<file path="src/rtl/serial_sub8.sv">
// Bit-serial LSB-first subtractor: diff = a - b - bin, one bit per clock.
// Optional signed-overflow output enabled by defining SUB_OVF_EN.
module serial_sub8 #(
    parameter int WIDTH = 8
) (
    input  logic             clk,
    input  logic             rst,
    input  logic             start,
    input  logic [WIDTH-1:0] a,
    input  logic [WIDTH-1:0] b,
    input  logic             bin,
    output logic             busy,
    output logic             done,
    output logic [WIDTH-1:0] diff,
    output logic             bout
`ifdef SUB_OVF_EN
    ,
    output logic             ovf
`endif
);

    localparam int CW = $clog2(WIDTH);

    typedef enum logic [1:0] {
        IDLE,
        SHIFT,
        DONE
    } state_t;

    state_t           state;
    logic [WIDTH-1:0] sa;
    logic [WIDTH-1:0] sb;
    logic [WIDTH-1:0] res;
    logic             borrow;
    logic [CW-1:0]    cnt;
`ifdef SUB_OVF_EN
    logic             a_msb;
    logic             b_msb;
`endif

    logic x;
    logic y;
    logic d;
    logic nb;

    always_comb begin
        x  = sa[0];
        y  = sb[0];
        d  = x ^ y ^ borrow;
        nb = (~x & y) | (~(x ^ y) & borrow);
    end

    always_ff @(posedge clk) begin
        if (rst) begin
            state  <= IDLE;
            busy   <= 1'b0;
            done   <= 1'b0;
            diff   <= '0;
            bout   <= 1'b0;
            sa     <= '0;
            sb     <= '0;
            res    <= '0;
            borrow <= 1'b0;
            cnt    <= '0;
`ifdef SUB_OVF_EN
            ovf    <= 1'b0;
            a_msb  <= 1'b0;
            b_msb  <= 1'b0;
`endif
        end else begin
            unique case (state)
                // DONE behaves like IDLE: busy is low, so a start is accepted
                IDLE, DONE: begin
                    done <= 1'b0;
                    if (start) begin
                        sa     <= a;
                        sb     <= b;
                        borrow <= bin;
                        cnt    <= '0;
                        busy   <= 1'b1;
                        state  <= SHIFT;
`ifdef SUB_OVF_EN
                        a_msb  <= a[WIDTH-1];
                        b_msb  <= b[WIDTH-1];
`endif
                    end else begin
                        state <= IDLE;
                    end
                end
                SHIFT: begin
                    sa     <= sa >> 1;
                    sb     <= sb >> 1;
                    res    <= {d, res[WIDTH-1:1]};
                    borrow <= nb;
                    cnt    <= cnt + 1'b1;
                    if (cnt == CW'(WIDTH - 1)) begin
                        state <= DONE;
                        busy  <= 1'b0;
                        done  <= 1'b1;
                        diff  <= {d, res[WIDTH-1:1]};
                        bout  <= nb;
`ifdef SUB_OVF_EN
                        ovf   <= (a_msb != b_msb) && (d != a_msb);
`endif
                    end
                end
                default: state <= IDLE;
            endcase
        end
    end

endmodule

</file>
<file path="config.mk">
export PLATFORM = asap7
export DESIGN_NAME = serial_sub8
export DESIGN_NICKNAME = d
export VERILOG_FILES = /design/src/rtl/serial_sub8.sv
export SDC_FILE = /design/constraint.sdc
export NUM_CORES = 1
export LEC_CHECK = 0
export BUFFER_PORTS_ARGS = -buffer_cell BUFx2_ASAP7_75t_R
export CORE_MARGIN = 3
export CORE_UTILIZATION = 51
export CORNER = TC
export DETAILED_ROUTE_END_ITERATION = 12
export GPL_TIMING_DRIVEN = 0
export PLACE_DENSITY = 0.76
export SLEW_MARGIN = 5
export SYNTH_ARGS = -nofsm -noshare
export SYNTH_HDL_FRONTEND = slang
export SYNTH_SLANG_ARGS = --single-unit
</file>
<file path="constraint.sdc">
# times in ps, capacitances in fF
create_clock -name clk -period 190 [get_ports clk]
set_input_delay 38 -clock clk [delete_from_list [all_inputs] [get_ports clk]]
set_output_delay 38 -clock clk [all_outputs]
set_load 1 [all_outputs]
</file>
[Word level (Yosys, flattened, before mapping)]
Cells that the tools add are included.
Storage, ports and cells
  bits in writable memories: 0
  memories: 0
  output and inout bits: 11
  logic and storage cells: 46
  memory bits (read-only): 0
  latch bits: 0
  input bits: 20
  bits in registers: 41
Operators by class
  reductions and logical operators: 7
  $add $sub $neg: 1
  shift operators: 0
  eq/ne operators: 5
  $mul: 0
  divide/modulo/power cells: 0
  magnitude comparators: 0
  bitwise operators: 7
  mux-type cells: 16
Operators with widths (number)
  $pmux 8 s2: 2
  $mux 8: 2
  $pmux 1 s2: 3
  $pmux 3 s2: 1
  $reduce_and 2->1: 3
  $mux 1: 5
  $ne 2x2->1 const B: 2
  $pmux 2 s2: 1
  $add 3x1->3 const B: 1
  $eq 3x3->1 const B: 1
  $mux 3: 1
  $reduce_and 3->1: 1
  $and 1x1->1: 2
  $eq 2x1->1 const B: 1
  $eq 2x2->1 const B: 1
  $logic_not 2->1: 1
  $mux 2: 1
  $not 1->1: 2
  $reduce_bool 2->1: 1
  $reduce_or 2->1: 1
  $xor 1x1->1: 2
  $or 1x1->1: 1

[Longest topological paths before layout]
Gate-level depths: netlist of run 1.
  depth after elaboration: 5
  gate-level depth with buffers: 5
  mapped depth without buffers: 5

[Worst setup path before layout of run 1]
OpenSTA, ideal clock, no wires.
  path kind: reg2reg
  from: register cnt[0]
  to: register bout
  period minus slack after synthesis: 219.1 ps
  cell stages (with the launch flop): 5
  buffers on the path: 1
  required time: 169.1 ps
  library setup time: 20.9 ps
  arrival: 198.3 ps
  setup slack: -29.1 ps
  cell sequence: DFFHQNx1 > OR3x1 > OR4x2 > BUFx12f > OAI22x1
On the way
  word-level cells in the longest chain between the ends: 2
RTL lines
  from (decl): line 35  | logic [CW-1:0] cnt;
  from (signal assigned): line 95  | cnt <= cnt + 1'b1;
  $eq 3x3->1: line 96  | if (cnt == CW'(WIDTH - 1)) begin
  $reduce_and 2->1 (no line)
  to (signal assigned): line 101  | bout <= nb;
  to (decl): line 15  | output logic bout
No other way between the ends.
A chain may end at the register's enable or synchronous reset.

[Final worst setup path of run 1]
  from: register cnt[0]
  to: register diff[2]
On the way
  word-level cells in the longest chain between the ends: 2
RTL lines
  $eq 3x3->1: line 96
  $reduce_and 2->1 (no line)
  to (signal assigned): line 100  | diff <= {d, res[WIDTH-1:1]};
  to (decl): line 14  | output logic [WIDTH-1:0] diff,
No other way between the ends.

==> qor.yml, run 1 <==
outcome: "finished with violations"
violations: "setup timing"
grtUsageTotal_pct: 4.00
routed-wl-m4_um: 58
critPathLaunchType: "flop"
vias_per_cell: 6.69
p_leak_nw: 34.8
maxCapViolCount: 0
gp_congestion: 0.520
dp_hpwl_um: 398
grt_first_pass_wirelength_um: 910
post-route-period-util_pct: 111
yosys.area.top_type: "DFFHQNx1"
slew_headroom_pct: 83.3
dr.first_iter.drc_count: 44
yosys-top-cells-area: "DFFHQNx1 (44%), OA211x2 (9.2%), OA21x2 (7.3%)"
grt_max_degree: 13
diodes: 0
drive_gt1_share_pct: 51.8
placed_area_um2: 30.3
synth_cells: 194
core_um2: 48.5
syn_to_final_growth_pct: 30.6
ys_ff_latch: 40
path_max_fanout: 5
fin_crit_ps: 211
cts.clk_slew.worst_paths_ps: 40
ant_nets: 0
drc: 0
cts_max_level: 2
synthDistinctLibCells: 28
cts_tree: "done"
power.density_nw_per_um2: 14700
cts_made_buffers: 5
arrival_ps: 250
hold_violations: 0
io_pins: 31
insertion_delay_ps: 55
worst_slew_pin_slew_ps: 53.6
rsz0062_at_grt: "true"
wl_per_cell_um: 1.97
fmax_mhz: 4750
routed-via-count: 2053
die_x_um: 13.2
setup_violations: 29
wirelength_m2_um: 213
die_area_um2: 175
crit_type: "flop to flop"
clockRootBuffer: "BUFx2"
row_count: 25
synthDominantCellAreaShare_pct: 43.8
route.m3.wl_um: 291
peakVddDrop_mv: 3.13
die-height_um: 13.2
stdcell_count: 307
dp.cells: 273
grt.overflow.total: 0
syn_nets: 215
power.total_mw: 0.511
fin_nets: 277
critPathRequiredTime_ps: 230
utilization_pct: 71.7
clock-sinks: 40
worst_clock_skew_ps: 5.30
clockBufferDepth: 2
ys_seq_area_share_pct: 43.8
grt_pass1_vias: 1904
holdWs_ps: 6.91
hold_path_class: "primary input to flop"
end_kind: "flop"
worst_slack_ps: -20.5
wirelength_um: 604
fin_area_um2: 34.8
syn_area_per_cell_um2: 0.137
initial_core_util_pct: 54.9
yosysWarnings: 1
firstDrtPassIters: 2
syn_area_um2: 26.6
slew_viol_final: 0
port_buffers: 29
## cells in the final DEF, fill, tap and decap left out, types with 2 or more instances in the layout
cell	instances
AND3x1	9
AND4x1	2
AO31x2	3
AO32x1	15
AOI211x1	5
BUFx12f	2
BUFx2	32
BUFx3	28
BUFx4f	2
BUFx6f	12
DFFHQNx1	39
INVx1	36
NAND2x2	3
OA211x2	21
OA21x2	19
OAI22x1	9
OR3x1	3
## sequential cells by signal (all words and copies together), names as in the netlist
| register | cells |
|---|---|
| borrow | 1 |
| bout | 1 |
| busy | 1 |
| cnt | 3 |
| diff | 8 |
| done | 1 |
| res | 7 |
| sa | 8 |
| sb | 8 |
| state | 2 |
## report_power, final
| group | switching [mW] | internal [mW] | total (mW) |
|---|---|---|---|
| Clock | 0.0837 | 0.0561 | 0.140 |
| Combinational | 0.0449 | 0.0540 | 0.0989 |
| Sequential | 0.00762 | 0.265 | 0.272 |
| Total | 0.136 | 0.375 | 0.511 |
## layout make-up
cell class                 instances  area [µm²]
timing repair inverter             1      0.0875
fill                             259        13.7
inverter                          38        1.78
clock inverter                     1      0.0729
sequential                        40        11.7
clock buffer                       7       0.642
timing repair buffer              54        4.68
buffer                            17        2.27
tap                               50        1.46
multi-input combinational         99        12.1
## critical path, cell delays in order, from the launching register on
cell      delay, ps
DFFHQNx2         69
OR3x1            35
OR4x2            52
BUFx12f          25
OAI22x1          12
## Yosys cell counts, drive strengths merged
| cell | number |
|---|---|
| AOI21 | 1 |
| OAI21 | 1 |
| OA211 | 21 |
| OR3 | 3 |
| OR4 | 1 |
| OA21 | 19 |
| NAND2 | 3 |
| AO32 | 15 |
| OA31 | 1 |
| AOI211 | 5 |
| AO31 | 2 |
| AND3 | 9 |
| NOR2 | 1 |
| DFFHQN | 40 |
| OAI22 | 9 |
| NOR3 | 1 |
| AND2 | 1 |
| BUF | 18 |
| FA | 1 |
| INV | 38 |
| AO21 | 1 |
| AND4 | 3 |
## path summary, 6_finish.rpt
path	from	end	slack (ps)	depth (start not counted)
hold reg to reg	diff[2]$_SDFFE_PP0P_	diff[2]$_SDFFE_PP0P_	52	1
hold / removal	rst	res[4]$_SDFFE_PP0P_	7	3
setup reg to reg	cnt[0]$_SDFFE_PP0P_	diff[2]$_SDFFE_PP0P_	-21	4
setup / recovery	cnt[0]$_SDFFE_PP0P_	diff[2]$_SDFFE_PP0P_	-21	4
## kinds of logic (layout without fill, tap and decap cells)
| family | after synthesis | count (layout) | synth area share (%) |
|---|---|---|---|
| AOI/OAI and AO/OA | 75 | 76 | 35.0 |
| buffers and inverters | 56 | 118 | 12.3 |
| DFF | 40 | 40 | 43.8 |
| and+or+nand+nor | 22 | 22 | 8.05 |
| adders and majority gates | 1 | 1 | 0.767 |
## layer usage
metal / vias to the layer above / track usage, % / share of wire (%)
M1: 814 / - / -
M2: 1104 / 7.85 / 35
M3: 112 / 7.47 / 48
M4: 23 / 2.00 / 9.6
M5: 0 / 2.31 / 6.8
M6: 0 / 0 / 0
M7: - / 0 / 0
## metrics by stage
step / worst slack (ps) / setup TNS, ps
floorplan: -26.9 / -265
global placement: -36.6 / -518
detailed placement: -37.2 / -554
CTS: -17.0 / -236
global route: -23.1 / -467
finish: -20.5 / -329
## timing repair
item,in CTS,in global routing
setup endpoints to repair,41,43
cloned,2,6
setup buffers,13,5
gates resized for setup,14,34
hold endpoints to repair,5,0
hold buffers,1,0
pin swaps,3,5
Note: power is estimated with default switching activity, not from simulation.
==> inputs of run 2 (changes only) <==
==> constraint.sdc (replaced) <==
# times in ps, capacitances in fF
create_clock -name clk -period 190 [get_ports clk]
set_input_delay 28.5 -clock clk [delete_from_list [all_inputs] [get_ports clk]]
set_output_delay 28.5 -clock clk [all_outputs]
set_load 1 [all_outputs]
==> run 2 against run 1 <==
Net effect:
- the flow still finishes with violations (setup timing)
- count of clock-buffer cells in the layout did not move
- utilization fell by 1.5 points
- clock power barely moved
- worst hold slack got worse by 0.87 ps
- fmax rose by 0.54%
- non-clock buffer count fell by 6
- sequential share of layout area rose by 0.72 points
==> qor.yml, run 2 (synthesized netlist as in run 1, its figures left out) <==
slew_headroom_pct: 83.2  # was 83.3%
cts.clk_slew.worst_paths_ps: 39  # was 40 ps
io_pins: 31  # unchanged
grt_pass1_vias: 1895  # was 1,904
drive_gt1_share_pct: 50.6  # was 51.8%
dr.first_iter.drc_count: 62  # was 44
gp_congestion: 0.520  # unchanged
worst_slew_pin_slew_ps: 53.6  # about the same
wirelength_um: 593  # was 604 µm
p_leak_nw: 32.7  # was 34.8 nW
critPathRequiredTime_ps: 230  # about the same
fmax_mhz: 4780  # was 4750 MHz
reg2regPathDepth: 4  # unchanged
final_common_cell: "BUFx2"  # was DFFHQNx1
fin_nets: 271  # was 277
die_x_um: 13.2  # unchanged
r2r_slack_ps: -19  # was -21 ps
timing.critical_path.from: "cnt[0]$_SDFFE_PP0P_"  # unchanged
stdcell_count: 301  # was 307
power.density_nw_per_um2: 15000  # was 14,700 nW/µm²
dp.cells: 273  # unchanged
firstDrtPassIters: 4  # was 2
violations: "setup timing"  # unchanged
cts_made_buffers: 5  # unchanged
row_count: 25  # unchanged
placed_area_um2: 30.3  # unchanged
top_regs: "diff (8), sa (8), sb (8)"  # unchanged
r2r_end: "diff[0]$_SDFFE_PP0P_"  # was diff[2]$_SDFFE_PP0P_
grt_max_degree: 13  # unchanged
hold_path_class: "primary input to flop"  # unchanged
diodes: 0  # unchanged
clock-sinks: 40  # unchanged
drc: 0  # unchanged
hold_violations: 0  # unchanged
dp_hpwl_um: 398  # unchanged
grt.overflow.total: 0  # unchanged
setup_violations: 29  # unchanged
critPathLaunchType: "flop"  # unchanged
insertion_delay_ps: 56  # was 55 ps
worstPathCellList: "OR3x1 > OR4x2 > BUFx12f > OAI22x1"  # unchanged
arrival_ps: 250  # about the same
rsz0062_at_grt: "true"  # unchanged
clockBufferDepth: 2  # unchanged
cts_max_level: 2  # unchanged
vias_per_cell: 6.70  # was 6.69
port_buffers: 29  # unchanged
outcome: "finished with violations"  # unchanged
power.total_mw: 0.510  # was 0.511 mW
wl_per_cell_um: 1.97  # about the same
min_from: "a[7]"  # was rst
final_cell_mix: "BUFx2 (42), DFFHQNx1 (39), INVx1 (36)"  # was DFFHQNx1 (39), INVx1 (36), BUFx2 (32)
clockRootBuffer: "BUFx2"  # unchanged
r2r-start: "cnt[0]$_SDFFE_PP0P_"  # unchanged
routed-via-count: 2018  # was 2,053
die-height_um: 13.2  # unchanged
path_max_fanout: 5  # unchanged
syn_to_final_growth_pct: 27.8  # was 30.6%
end_kind: "flop"  # unchanged
grt_first_pass_wirelength_um: 906  # was 910 µm
slew_viol_final: 0  # unchanged
crit_path_top_delay_cell: "DFFHQNx2"  # unchanged
grtUsageTotal_pct: 3.97  # was 4.00%
initial_core_util_pct: 54.9  # unchanged
fin_area_um2: 34.0  # was 34.8 µm²
holdWs_ps: 6.04  # was 6.91 ps
critical_path.max_stage_delay_ps: 69  # about the same
worst_clock_skew_ps: 5.09  # was 5.30 ps
cts_tree: "done"  # unchanged
fin_crit_ps: 209  # was 211 ps
maxCapViolCount: 0  # unchanged
die_area_um2: 175  # unchanged
tns_ps: -326  # was -329 ps
post-route-period-util_pct: 110  # was 111%
cp-endpoint: "diff[0]$_SDFFE_PP0P_"  # was diff[2]$_SDFFE_PP0P_
core_um2: 48.5  # unchanged
crit_type: "flop to flop"  # unchanged
peakVddDrop_mv: 3.11  # was 3.13 mV
ant_nets: 0  # unchanged
worst_slack_ps: -19.4  # was -20.5 ps
## run 2: cell count changes in the layout (fill, tap and decap cells not counted)
| cell | change |
|---|---|
| BUFx6f | -1 |
| BUFx3 | -15 |
| BUFx2 | +10 |
## run 2: report_power, final
group | total, mW | internal (mW) | switching (mW)
sequential | 0.272 | 0.265 | 0.00773
clock | 0.139 | 0.0560 | 0.0831
combinational | 0.0983 | 0.0535 | 0.0448
## run 2: area by class of cell
type | count | area [µm²]
inverter | 38 | 1.78
sequential | 40 | 11.7
timing repair inverter | 1 | 0.0875
timing repair buffer | 48 | 4.01
buffer | 17 | 2.22
tap | 50 | 1.46
multi-input combinational | 99 | 12.1
fill | 261 | 14.4
clock buffer | 7 | 0.642
clock inverter | 1 | 0.0729
## run 2: worst min path at each step
| stage | to | slack, ps | cells past startpoint |
|---|---|---|---|
| after floorplan | res[1]$_SDFFE_PP0P_ | 43 | 2 |
| after global placement | res[2]$_SDFFE_PP0P_ | 45 | 2 |
| after detailed placement | res[2]$_SDFFE_PP0P_ | 46 | 2 |
| after CTS | sa[7]$_SDFFE_PP0P_ | 5 | 3 |
| after global routing | sa[7]$_SDFFE_PP0P_ | 3 | 3 |
| final | sa[7]$_SDFFE_PP0P_ | 6 | 3 |
## run 2: critical path: cells and delay by family (launching register included)
| kind | cells | cell delay (ps) |
|---|---|---|
| and+or+nand+nor | 2 | 87 |
| DFF | 1 | 69 |
| buffers and inverters | 1 | 24 |
| AOI/OAI and AO/OA | 1 | 12 |
## run 2: layer usage
metal	global-route usage [%]	vias to the layer above	routed length, µm
M6	0	0	0
M2	7.75	1093	208
M7	0	-	0
M4	2.09	26	55
M5	2.31	0	41
M3	7.39	97	287
M1	-	802	-
## run 2: what timing repair did
action / CTS / global route
setup endpoints to repair: 34 / 34
hold buffers: 2 / 0
cloned: 2 / 6
endpoints found under the hold margin: 6 / 0
pin swaps: 3 / 5
setup buffers: 7 / 4
resized for setup: 13 / 24
## run 2: through the flow
step                util [%]  setup WS (ps)
floorplan                  -          -26.9
CTS                     66.3          -17.0
finish                  70.2          -19.4
detailed placement      62.5          -37.2
global route            70.2          -23.0
global placement        62.5          -36.6
==> inputs of run 3 (changes only) <==
--- a/config.mk
+++ b/config.mk
@@ -5,13 +5,14 @@
 export SDC_FILE = /design/constraint.sdc
 export NUM_CORES = 1
 export LEC_CHECK = 0
+export ABC_AREA = 1
 export BUFFER_PORTS_ARGS = -buffer_cell BUFx2_ASAP7_75t_R
 export CORE_MARGIN = 3
-export CORE_UTILIZATION = 51
+export CORE_UTILIZATION = 52
 export CORNER = TC
 export DETAILED_ROUTE_END_ITERATION = 12
 export GPL_TIMING_DRIVEN = 0
-export PLACE_DENSITY = 0.76
+export PLACE_DENSITY = 0.77
 export SLEW_MARGIN = 5
 export SYNTH_ARGS = -nofsm -noshare
 export SYNTH_HDL_FRONTEND = slang
==> run 3 against run 2 <==
Net effect:
- cell count increased by 12%
- die area rose by 2.6%
- utilization increased by 2.2 points
- fmax is 3.5% higher
- cell area is 9.7% higher
- the flow still finishes with violations (setup timing)
- sequential cell count is the same
- largest cell class unchanged
- critical endpoint is now sa[2]$_SDFFE_PP0P_
==> qor.yml, run 3 <==
outcome: "finished with violations"  # unchanged
violations: "setup timing"  # unchanged
critical_path.max_stage_delay_ps: 76  # was 69 ps
hold_violations: 0  # unchanged
ys_ff_latch: 40  # unchanged
routed-via-count: 1928  # was 2,018
clockBufferDepth: 2  # unchanged
arrival_ps: 242  # was 250 ps
m2_usage_pct: 7.32  # was 7.75%
die_x_um: 13.4  # was 13.2 µm
vias_per_cell: 5.72  # was 6.70
synthDominantCellAreaShare_pct: 41.0  # was 43.8%
wl_per_cell_um: 1.58  # was 1.97 µm
ys_seq_area_share_pct: 41.0  # was 43.8%
grt_pass1_vias: 1767  # was 1,895
ys.flop_type: "DFFHQNx1"  # unchanged
port_buffers: 29  # unchanged
grt_max_degree: 12  # was 13
critPathLaunchType: "flop"  # unchanged
top_regs: "diff (8), sa (8), sb (8)"  # unchanged
grtUsageTotal_pct: 3.60  # was 3.97%
grt_first_pass_wirelength_um: 825  # was 906 µm
final_cell_mix: "BUFx2 (59), DFFHQNx1 (40), INVx1 (39)"  # was BUFx2 (42), DFFHQNx1 (39), INVx1 (36)
placed_area_um2: 32.1  # was 30.3 µm²
syn_nets: 234  # was 215
rsz0062_at_grt: "true"  # unchanged
gp_congestion: 0.509  # was 0.520
crit_buf_inv: 1  # unchanged
wirelength_um: 533  # was 593 µm
critPathRequiredTime_ps: 229  # was 230 ps
drc: 0  # unchanged
core_um2: 51.6  # was 48.5 µm²
seqCellArea_um2: 11.7  # about the same
path_max_fanout: 7  # was 5
final_common_cell: "BUFx2"  # unchanged
synth_cells: 213  # was 194
clock-sinks: 40  # unchanged
fillers: 266  # was 261
post-route-period-util_pct: 107  # was 110%
end_kind: "flop"  # unchanged
yosys-top-cells-area: "DFFHQNx1 (41%), AOI21x1 (15%), AOI22x1 (7.7%)"  # was DFFHQNx1 (44%), OA211x2 (9.2%), OA21x2 (7.3%)
crit_path_top_delay_cell: "DFFHQNx1"  # was DFFHQNx2
die-height_um: 13.4  # was 13.2 µm
fin_nets: 305  # was 271
peakVddDrop_mv: 3.48  # was 3.11 mV
stdcell_count: 337  # was 301
grt.overflow.total: 0  # unchanged
m4_usage_pct: 2.29  # was 2.09%
synthArstFlopShare_pct: 0  # unchanged
path_common_cell: "NOR2x2"
row_count: 26  # was 25
fmax_mhz: 4940  # was 4780 MHz
fin_crit_ps: 202  # was 209 ps
slew_headroom_pct: 79.4  # was 83.2%
synthMostInstantiatedCell: "INVx1"  # was DFFHQNx1
netlist_top_cells_count: "INVx1 (41), DFFHQNx1 (40), AOI21x1 (37)"  # was DFFHQNx1 (40), INVx1 (37), OA211x2 (21)
path_delay_family: "flip-flops"  # was simple AND/OR/NAND/NOR gates
syn_area_per_cell_um2: 0.134  # was 0.137 µm²
diodes: 0  # unchanged
p_leak_nw: 32.3  # was 32.7 nW
cts_max_level: 2  # unchanged
power.total_mw: 0.527  # was 0.510 mW
worst_clock_skew_ps: 6.03  # was 5.09 ps
hold_path_class: "primary input to flop"  # unchanged
worstPathCellList: "NOR2x2 > NOR2x2 > BUFx6f > NAND2x1 > AOI21x1"  # was OR3x1 > OR4x2 > BUFx12f > OAI22x1
crit_type: "flop to flop"  # unchanged
firstDrtPassIters: 3  # was 4
cts_made_buffers: 5  # unchanged
drive_gt1_share_pct: 38.2  # was 50.6%
ant_nets: 0  # unchanged
yosysWarnings: 1  # unchanged
cts.clk_slew.worst_paths_ps: 35  # was 39 ps
worst_slack_ps: -12.4  # was -19.4 ps
multi_input_area_um2: 14.5  # was 12.1 µm²
gr-usage-m3_pct: 6.19  # was 7.39%
yosys.area.top_type: "DFFHQNx1"  # unchanged
clockRootBuffer: "BUFx2"  # unchanged
fin_area_um2: 37.3  # was 34.0 µm²
synthDistinctLibCells: 21  # was 28
insertion_delay_ps: 55  # was 56 ps
cts_tree: "done"  # unchanged
slew_viol_final: 0  # unchanged
die_area_um2: 179  # was 175 µm²
dp.cells: 294  # was 273
top_usage_layer: "M2"  # unchanged
initial_core_util_pct: 55.2  # was 54.9%
pre_cts_ws_ps: -24.2  # was -37.2 ps
syn_to_final_growth_pct: 31.3  # was 27.8%
syn_area_um2: 28.4  # was 26.6 µm²
setup_violations: 35  # was 29
dp_hpwl_um: 374  # was 398 µm
maxCapViolCount: 0  # unchanged
dr.first_iter.drc_count: 26  # was 62
power.density_nw_per_um2: 14100  # was 15,000 nW/µm²
worst_slew_pin_slew_ps: 65.8  # was 53.6 ps
io_pins: 31  # unchanged
## run 3: changes by cell type after synthesis, moves of 8 or more
cell,delta
OA21x2,-17
AOI21x1,+36
AOI22x1,+15
OAI21x1,+11
OA211x2,-21
AND3x1,-8
AO32x1,-15
NAND3x1,+9
NAND2x1,+20
OAI22x1,-9
## run 3: report_power, final
part / internal, mW / switching (mW) / total (mW) / leakage, nW
Clock: 0.0466 / 0.0804 / 0.127 / 0.614
Sequential: 0.264 / 0.00710 / 0.272 / 8.91
Combinational: 0.0564 / 0.0720 / 0.128 / 22.8
Total: 0.367 / 0.159 / 0.527 / 32.3
## run 3: per-stage QoR
step | hold WS (ps) | util [%] | setup TNS [ps]
CTS | 5.03 | 68.6 | -297
floorplan | 36.6 | - | -118
detailed placement | 53.7 | 62.3 | -511
global route | 1.64 | 72.4 | -520
global placement | 53.2 | 62.3 | -488
finish | 4.94 | 72.4 | -271
## run 3: logic make-up (layout without fill, tap and decap cells)
family	Yosys count	in the layout	synth area share, %
buf+inv	57	128	11.1
fa+ha+maj	1	1	0.718
flops	40	40	41.0
compound gates	74	74	31.0
simple gates	41	42	16.2
## run 3: per-layer routing
metal / vias up / wire length, µm
M7: - / 0
M6: 0 / 0
M5: 0 / 36
M4: 28 / 54
M3: 64 / 231
M2: 1013 / 210
M1: 823 / -
## run 3: area by class of cell
class                   count  share of cell area, %
well taps                  52                   4.06
flip-flops and latches     40                   31.2
clock buffers               8                   1.68
multi-input cells         117                   38.9
inverters                  42                   5.04
plain buffers              15                   4.88
repair buffers             63                   14.2
## run 3: path summary, 6_finish.rpt
kind	to	slack (ps)	cells after the start	from
worst min register to register	res[1]$_SDFFE_PP0P_	52	1	res[1]$_SDFFE_PP0P_
worst max-delay path	sa[2]$_SDFFE_PP0P_	-12	5	state[0]$_SDFFE_PP0P_
worst min-delay path	busy$_SDFFE_PP0P_	5	3	start
worst max register to register	sa[2]$_SDFFE_PP0P_	-12	5	state[0]$_SDFFE_PP0P_
## run 3: timing repair
action | in CTS | in global routing
hold endpoints to repair | 19 | 0
gates cloned | 3 | 2
hold buffers | 18 | 0
resized for setup | 23 | 15
setup buffers | 2 | 10
setup endpoints to repair | 37 | 38
pin swaps | 7 | 7
## run 3: worst min-delay path: stages
cell	delay (ps)
BUFx2	16
AO21x1	19
AND3x1	14
